## src/rtl/mem_arbiter.sv

```systemverilog
// Two-master round-robin arbiter sharing one registered data-memory port.
// Every access takes a grant cycle followed by a completion cycle.
module mem_arbiter #(
    parameter int WIDTH    = 32,
    parameter int ADDRSIZE = 12
) (
    input  logic                clk,
    input  logic                rst,
    input  logic                m0_req,
    input  logic                m0_we,
    input  logic [ADDRSIZE-1:0] m0_addr,
    input  logic [WIDTH-1:0]    m0_wdata,
    output logic                m0_gnt,
    output logic                m0_rvalid,
    input  logic                m1_req,
    input  logic                m1_we,
    input  logic [ADDRSIZE-1:0] m1_addr,
    input  logic [WIDTH-1:0]    m1_wdata,
    output logic                m1_gnt,
    output logic                m1_rvalid,
    output logic [WIDTH-1:0]    rdata,
    output logic [ADDRSIZE-1:0] MEM_ADDR,
    output logic [WIDTH-1:0]    MEM_OUT,
    output logic                MEM_CTRL,
    input  logic [WIDTH-1:0]    MEM_IN,
    output logic                busy
);

    typedef enum logic [0:0] {
        IDLE = 1'b0,
        BUSY = 1'b1
    } state_e;

    state_e                state_q, state_d;
    logic                  rr_q, rr_d;
    logic                  win_q, win_d;
    logic                  rd_q, rd_d;
    logic [ADDRSIZE-1:0]   addr_q, addr_d;
    logic [WIDTH-1:0]      wdata_q, wdata_d;
    logic                  ctrl_q, ctrl_d;
    logic                  gnt0_q, gnt0_d;
    logic                  gnt1_q, gnt1_d;
    logic                  rv0_q, rv0_d;
    logic                  rv1_q, rv1_d;
    logic [WIDTH-1:0]      rdata_q, rdata_d;
    logic                  busy_q, busy_d;
    logic                  any_req_s;
    logic                  sel_s;

    // On a tie the master that was not granted last wins; rr_q holds the last winner.
    assign any_req_s = m0_req | m1_req;
    assign sel_s     = (m0_req & m1_req) ? ~rr_q : m1_req;

    // Next-state and registered-output decode for the IDLE/BUSY access sequence.
    always_comb begin
        state_d = state_q;
        rr_d    = rr_q;
        win_d   = win_q;
        rd_d    = rd_q;
        addr_d  = addr_q;
        wdata_d = wdata_q;
        ctrl_d  = 1'b0;
        gnt0_d  = 1'b0;
        gnt1_d  = 1'b0;
        rv0_d   = 1'b0;
        rv1_d   = 1'b0;
        rdata_d = rdata_q;
        busy_d  = 1'b0;
        case (state_q)
            IDLE: begin
                if (any_req_s) begin
                    win_d   = sel_s;
                    rr_d    = sel_s;
                    addr_d  = sel_s ? m1_addr  : m0_addr;
                    wdata_d = sel_s ? m1_wdata : m0_wdata;
                    ctrl_d  = sel_s ? m1_we    : m0_we;
                    rd_d    = sel_s ? ~m1_we   : ~m0_we;
                    gnt0_d  = ~sel_s;
                    gnt1_d  = sel_s;
                    busy_d  = 1'b1;
                    state_d = BUSY;
                end else begin
                    state_d = IDLE;
                end
            end
            BUSY: begin
                state_d = IDLE;
                if (rd_q) begin
                    rdata_d = MEM_IN;
                    rv0_d   = ~win_q;
                    rv1_d   = win_q;
                end else begin
                    rdata_d = rdata_q;
                end
            end
            default: begin
                state_d = IDLE;
            end
        endcase
    end

    // State and output registers; reset leaves master 1 as last winner.
    always_ff @(posedge clk or negedge rst) begin
        if (!rst) begin
            state_q <= IDLE;
            rr_q    <= 1'b1;
            win_q   <= 1'b0;
            rd_q    <= 1'b0;
            addr_q  <= {ADDRSIZE{1'b0}};
            wdata_q <= {WIDTH{1'b0}};
            ctrl_q  <= 1'b0;
            gnt0_q  <= 1'b0;
            gnt1_q  <= 1'b0;
            rv0_q   <= 1'b0;
            rv1_q   <= 1'b0;
            rdata_q <= {WIDTH{1'b0}};
            busy_q  <= 1'b0;
        end else begin
            state_q <= state_d;
            rr_q    <= rr_d;
            win_q   <= win_d;
            rd_q    <= rd_d;
            addr_q  <= addr_d;
            wdata_q <= wdata_d;
            ctrl_q  <= ctrl_d;
            gnt0_q  <= gnt0_d;
            gnt1_q  <= gnt1_d;
            rv0_q   <= rv0_d;
            rv1_q   <= rv1_d;
            rdata_q <= rdata_d;
            busy_q  <= busy_d;
        end
    end

    assign m0_gnt    = gnt0_q;
    assign m1_gnt    = gnt1_q;
    assign m0_rvalid = rv0_q;
    assign m1_rvalid = rv1_q;
    assign rdata     = rdata_q;
    assign MEM_ADDR  = addr_q;
    assign MEM_OUT   = wdata_q;
    assign MEM_CTRL  = ctrl_q;
    assign busy      = busy_q;

endmodule
```

## config.mk

```make
export PLATFORM = asap7
export DESIGN_NAME = mem_arbiter
export DESIGN_NICKNAME = d
export VERILOG_FILES = /design/src/rtl/mem_arbiter.sv
export SDC_FILE = /design/constraint.sdc
export NUM_CORES = 1
export LEC_CHECK = 0
export BUFFER_PORTS_ARGS = -buffer_cell BUFx2_ASAP7_75t_R
export CELL_PAD_IN_SITES_DETAIL_PLACEMENT = 1
export CELL_PAD_IN_SITES_GLOBAL_PLACEMENT = 2
export CORE_ASPECT_RATIO = 1.75
export CORE_MARGIN = 1
export CORE_UTILIZATION = 31
export CORNER = BC
export CTS_BUF_LIST = BUFx2_ASAP7_75t_R
export DETAILED_ROUTE_END_ITERATION = 10
export GPL_TIMING_DRIVEN = 0
export PLACE_DENSITY = 0.82
export SKIP_LAST_GASP = 1
export SLEW_MARGIN = 10
export SYNTH_ARGS = -nofsm -noshare
export SYNTH_HDL_FRONTEND = slang
export SYNTH_SLANG_ARGS = --single-unit
```

## constraint.sdc

```tcl
# times in ps, capacitances in fF
create_clock -name clk -period 166 [get_ports clk]
set_input_delay 8.3 -clock clk [delete_from_list [all_inputs] [get_ports clk]]
set_output_delay 8.3 -clock clk [all_outputs]
set_load 1 [all_outputs]
```

==> impl_metrics.yaml, run 1 <==
drt:
  dr_wl_m4_microns: 201
  wl_m3_microns: 1300
  drtIter0Drc: 126
  wire_per_inst_microns: 2.09
  wl_m2_microns: 700
  first_pass_iters: 4
  vias: 6355
  ant_nets: 0
  drc: 0
  drt-total-wl_microns: 2390
  drt-vias-per-instance: 5.56
clocking:
  clockBufferDepth: 2
  clkSinkCount: 85
  cts_tree: "done"
  htree_num_levels: 3
  cts_made_buffers: 9
  clk_latency_ps: 49
  root_buffer: "BUFx2"
  cts.clk_slew.worst_paths_ps: 32
floorplanning:
  dieArea_sq_um: 241
  die_height_microns: 19.8
  start_util: 0.317
  core-area_sq_um: 177
  ioPinCount: 208
  fp.dieW_microns: 12.2
  placementRows: 65
worst_setup_path:
  critPathTopFamily: "flip-flops"
  crit_buf_inv: 1
  cp_data_arrival_time_ps: 203
  cp-start-kind: "flip-flop"
  crit_required_ps: 204
  cpPeakStageDelay_ps: 55
  criticalPathCategory: "reg2reg"
  cp_max_fo: 10
  end_kind: "flip-flop"
  path_cells: "OA21x2 -> AND2x4 -> BUFx3 -> AO222x2"
  cp_slowest_cell: "DFFASRHQNx1"
timing:
  finalHoldViolCount: 0
  slew_viol_final: 0
  slew_headroom: 0.812
  finalSetupViolCount: 0
  period_minus_slack_ps: 165
  clock.fmax_mhz: 6050
  tns_ps: 0
  fin_skew_ps: 3.40
  finalCritPeriodShare: 0.995
  rsz0062_at_grt: "true"
  worst_pin_slew_ps: 60.1
placed_design:
  port_buffers: 207
  numPlacedInstances: 779
  gp_congestion: 0.531
  dpl.hpwl_microns: 1260
yosys:
  synth.yosys.seq_area_share: 0.573
  netlist_instances: 358
  synth.distinct_cells: 23
  ys_ff_latch: 85
  synth_area_sq_um: 56.2
  yosysWarnings: 1
  synth.avg_cell_area_sq_um: 0.157
pwr:
  ir_drop_v: 0.00977
  p_leak_nw: 49.2
  power.density_mw_per_mm2: 26300
outcome:
  status: "finished clean"
finish:
  fillCellCount: 1492
  final_nets: 1134
  antenna_cells: 0
  final_util: 0.598
  fin_cells: 1143
  syn_to_final_growth_pct: 88.5
  layout-drive-gt1-share: 0.658
global_routing:
  gr-total-overflow: 0
  grt_pass1_vias: 5584
  grt_pass1_wl_microns: 2760
  grt_max_degree: 86
  grtUsageTotal: 0.0897
min_path:
  hp-class: "in2reg"
run:
  maxCapViolations: 0
[power breakdown]
group / internal [W] / switching [W]
clock network: 0.0000892 / 0.000274
registers: 0.000998 / 0.000136
logic: 0.000734 / 0.000555
[per-layer routing]
metal / up-vias / GRT usage / part of all wire
M7: - / 0 / 0
M6: 0 / 0 / 0
M5: 0 / 0.0417 / 0.080
M4: 154 / 0.0383 / 0.084
M3: 449 / 0.198 / 0.54
M2: 3369 / 0.159 / 0.29
M1: 2383 / - / -
[synth_stat cells]
cell type	n	area (sq um)
BUFx6f	3	0.437
INVx1	84	3.67
INVx3	1	0.0729
OA21x2	2	0.204
AND2x2	22	1.92
OAI21x1	2	0.233
AND2x4	2	0.292
AND3x1	1	0.0875
TIEHIx1	1	0.0437
BUFx4f	2	0.233
OR3x1	1	0.0875
AOI21x1	1	0.117
INVx2	1	0.0583
BUFx2	10	0.729
OR2x2	1	0.0875
AO222x2	25	4.37
BUFx3	7	0.612
OAI22x1	1	0.146
DFFASRHQNx1	85	32.2
AO21x1	53	4.64
BUFx12f	1	0.262
OA22x2	19	2.77
NOR2x1	33	2.89
[worst min-delay path: stages]
cell and delay, ps:
BUFx2 10, BUFx2 12, BUFx2 12, BUFx2 12
AO21x1 14
[flip-flops by register name (all words and copies together) (netlist names)]
name       count
rr_q           1
MEM_CTRL       1
m0_gnt         1
m0_rvalid      1
rd_q           1
m1_rvalid      1
MEM_ADDR      12
m1_gnt         1
win_q          1
busy           1
MEM_OUT       32
rdata         32
[layout by cell type, fill, tap and decap left out]
| cell type | count |
|---|---|
| OAI21x1 | 2 |
| OA22x2 | 19 |
| AO222x2 | 25 |
| INVx4 | 1 |
| AO21x1 | 53 |
| INVx2 | 7 |
| OR2x2 | 1 |
| INVx1 | 84 |
| AND3x1 | 1 |
| AOI21x1 | 1 |
| BUFx12f | 1 |
| BUFx2 | 566 |
| DFFASRHQNx1 | 85 |
| OR3x1 | 1 |
| BUFx4f | 7 |
| OA21x2 | 2 |
| INVx3 | 1 |
| BUFx16f | 2 |
| TIEHIx1 | 85 |
| AND2x2 | 23 |
| AND2x4 | 2 |
| BUFx3 | 7 |
| BUFx6f | 3 |
| NOR2x1 | 33 |
| OAI22x1 | 1 |
[cells by family after synthesis]
| group | Yosys count | share of synthesized area |
|---|---|---|
| buffers and inverters | 109 | 0.108 |
| AO/OA/AOI/OAI | 103 | 0.222 |
| flip-flops | 85 | 0.573 |
| AND/OR/NAND/NOR | 60 | 0.0955 |
| other | 1 | 0.000778 |
[through the flow]
stage               worst slack (ps)  area (sq um)  total power [W]  hold WS, ps
floorplan                       16.9          59.9          0.00178        -17.5
global placement               -2.38          78.7          0.00218         23.3
detailed placement             -6.68          78.7          0.00220         23.5
CTS                             1.08          91.6          0.00264        -29.4
global route                   -2.25           106          0.00288       -0.614
finish                         0.844           106          0.00279         2.75
[final timing paths]
check | startpoint | end | slack (ps) | cells after the start
worst max-delay path | rr_q$_DFFE_PN1P_ | MEM_OUT[6]$_DFFE_PN0P_ | 0.8 | 4
worst min-delay path | MEM_IN[19] | rdata[19]$_DFFE_PN0P_ | 3 | 5
worst max register to register | rr_q$_DFFE_PN1P_ | MEM_OUT[6]$_DFFE_PN0P_ | 0.8 | 4
worst min register to register | rd_q$_DFFE_PN0P_ | rd_q$_DFFE_PN0P_ | 45 | 1
max in group asynchronous | rst | rr_q$_DFFE_PN1P_ | 115 | 5
min in group asynchronous | rst | MEM_ADDR[10]$_DFFE_PN0P_ | 4 | 5
[layout make-up]
type	instances	area (sq um)	area share
flip-flops and latches	85	32.2	0.304
inverters	86	3.81	0.0359
clock buffers	9	0.656	0.00619
multi-input cells	164	17.9	0.169
well taps	130	3.79	0.0358
repair buffers	554	41.0	0.387
plain buffers	23	2.39	0.0226
clock inverters	7	0.437	0.00413
tie cells	85	3.72	0.0351
[repair_timing]
| action | in CTS | in global routing |
|---|---|---|
| setup endpoints to repair | 0 | 40 |
| endpoints found under the hold margin | 79 | 150 |
| hold buffers | 161 | 179 |
| resized for setup | 0 | 6 |
| setup buffers | 0 | 4 |
Note: power is estimated with default switching activity, not from simulation.
==> inputs of run 2 (changes only) <==
- HOLD_SLACK_MARGIN: not set -> 6.0
==> run 2 against run 1 <==
- the flow now finishes with violations (hold timing)
- via count rose by 1.9%
- largest power group unchanged
- non-clock buffer count rose by 12
- sequential share of layout area fell by 0.25 points
- flip-flop and latch count did not move
- largest cell class unchanged
==> impl_metrics.yaml, run 2 (synthesis results as in run 1) <==
outcome:
  status: "finished with violations"
  violations: "hold timing"
worst_setup_path:
  rrSetupSlack_ps: 2
  cp_slowest_cell: "DFFASRHQNx1"
  criticalPathCategory: "reg2reg"
  cpPeakStageDelay_ps: 55
  path_cells: "OA21x2 -> AND2x4 -> BUFx3 -> AO222x2"
  cp-start-kind: "flip-flop"
  cp_data_arrival_time_ps: 201
  end_kind: "flip-flop"
  crit_required_ps: 203
  cp_max_fo: 10
floorplanning:
  dieArea_sq_um: 241
  die_height_microns: 19.8
  core-area_sq_um: 177
  fp.dieW_microns: 12.2
  start_util: 0.317
  placementRows: 65
  ioPinCount: 208
finish:
  final_util: 0.603
  final_nets: 1146
  layout_common_cells: "579 x BUFx2, 85 x DFFASRHQNx1, 85 x TIEHIx1"
  antenna_cells: 0
  final_area_sq_um: 107
  layout-drive-gt1-share: 0.662
  syn_to_final_growth_pct: 90.1
  final_common_cell: "BUFx2"
timing:
  slew_viol_final: 0
  finalCritPeriodShare: 0.986
  fin_skew_ps: 3.48
  worst_pin_slew_ps: 66.2
  setup_ws_ps: 2.30
  period_minus_slack_ps: 164
  clock.fmax_mhz: 6110
  hold_ws_ps: -4.66
  finalSetupViolCount: 0
  finalHoldViolCount: 24
  slew_headroom: 0.793
drt:
  wl_m2_microns: 721
  wire_per_inst_microns: 2.15
  drtIter0Drc: 127
  dr_wl_m4_microns: 202
  drt-vias-per-instance: 5.61
  top_layer: "M5"
  vias: 6474
  wl_m3_microns: 1400
  drc: 0
  first_pass_iters: 3
  drt-total-wl_microns: 2490
  ant_nets: 0
clocking:
  clkSinkCount: 85
  htree_num_levels: 3
  root_buffer: "BUFx2"
  clk_latency_ps: 48
  clockBufferDepth: 2
  cts_made_buffers: 9
  cts.clk_slew.worst_paths_ps: 32
  cts_tree: "done"
pwr:
  pwr-share-clk: 0.130
  p_sw_frac: 0.351
  power_switching_w: 0.000989
  p_leak_nw: 49.7
  ir_drop_v: 0.00892
  seqPwrFrac: 0.404
  power.density_mw_per_mm2: 26400
  intPower_w: 0.00183
  power_w: 0.00282
  pwr-share-comb: 0.466
global_routing:
  grt_pass1_vias: 5580
  gr-total-overflow: 0
  grtUsageTotal: 0.0897
  grt_pass1_wl_microns: 2760
  grt_max_degree: 86
placed_design:
  pre_cts_ws_ps: -6.68
  gp_congestion: 0.531
  port_buffers: 207
  dpl.hpwl_microns: 1260
  dpl_cell_area_sq_um: 78.7
min_path:
  hp-class: "in2reg"
run:
  maxCapViolations: 0
## run 2: critical path, delay by kind of cell, from the launching register on
kind	cells	cell delay [ps]
flops	1	55
buf+inv	1	23
simple gates	1	22
compound gates	2	50
## run 2: final timing paths
kind / end / from / cells past startpoint
max: MEM_OUT[6]$_DFFE_PN0P_ / rr_q$_DFFE_PN1P_ / 4
min: MEM_OUT[12]$_DFFE_PN0P_ / m0_wdata[12] / 4
max reg2reg: MEM_OUT[6]$_DFFE_PN0P_ / rr_q$_DFFE_PN1P_ / 4
min reg2reg: rd_q$_DFFE_PN0P_ / rd_q$_DFFE_PN0P_ / 1
max in group asynchronous: rr_q$_DFFE_PN1P_ / rst / 7
min in group asynchronous: rdata[19]$_DFFE_PN0P_ / rst / 6
## run 2: power groups by stage
stage | Combinational (W) | Clock, W | Sequential (W)
CTS | 0.00114 | 0.000366 | 0.00113
global route | 0.00137 | 0.000387 | 0.00115
finish | 0.00131 | 0.000366 | 0.00114
global placement | 0.00103 | 0 | 0.00115
floorplan | 0.000641 | 0 | 0.00113
detailed placement | 0.00104 | 0 | 0.00115
## run 2: layout make-up
| cell class | instances | area, sq um |
|---|---|---|
| plain buffers | 23 | 2.39 |
| clock buffers | 9 | 0.656 |
| clock inverters | 7 | 0.437 |
| fillers | 1491 | 70.4 |
| inverters | 86 | 3.81 |
| multi-input cells | 164 | 17.9 |
| flip-flops and latches | 85 | 32.2 |
| well taps | 130 | 3.79 |
| tie cells | 85 | 3.72 |
| repair buffers | 566 | 41.8 |
## run 2: repair_timing
item,CTS,global route
setup buffers,0,3
hold buffers,160,193
hold endpoints to repair,81,166
setup endpoints to repair,0,40
gates resized for setup,0,6
## run 2: per-layer routing
layer,global-route usage,vias to the layer above
M1,-,2407
M2,0.159,3459
M3,0.199,473
M4,0.0383,135
M5,0.0413,0
M6,0,0
M7,0,-
## run 2: stage by stage
stage	std cells	TNS, ps
detailed placement	779	-6.68
floorplan	442	0
finish	1155	0
CTS	955	0
global placement	779	-2.38
global route	1155	-7.13
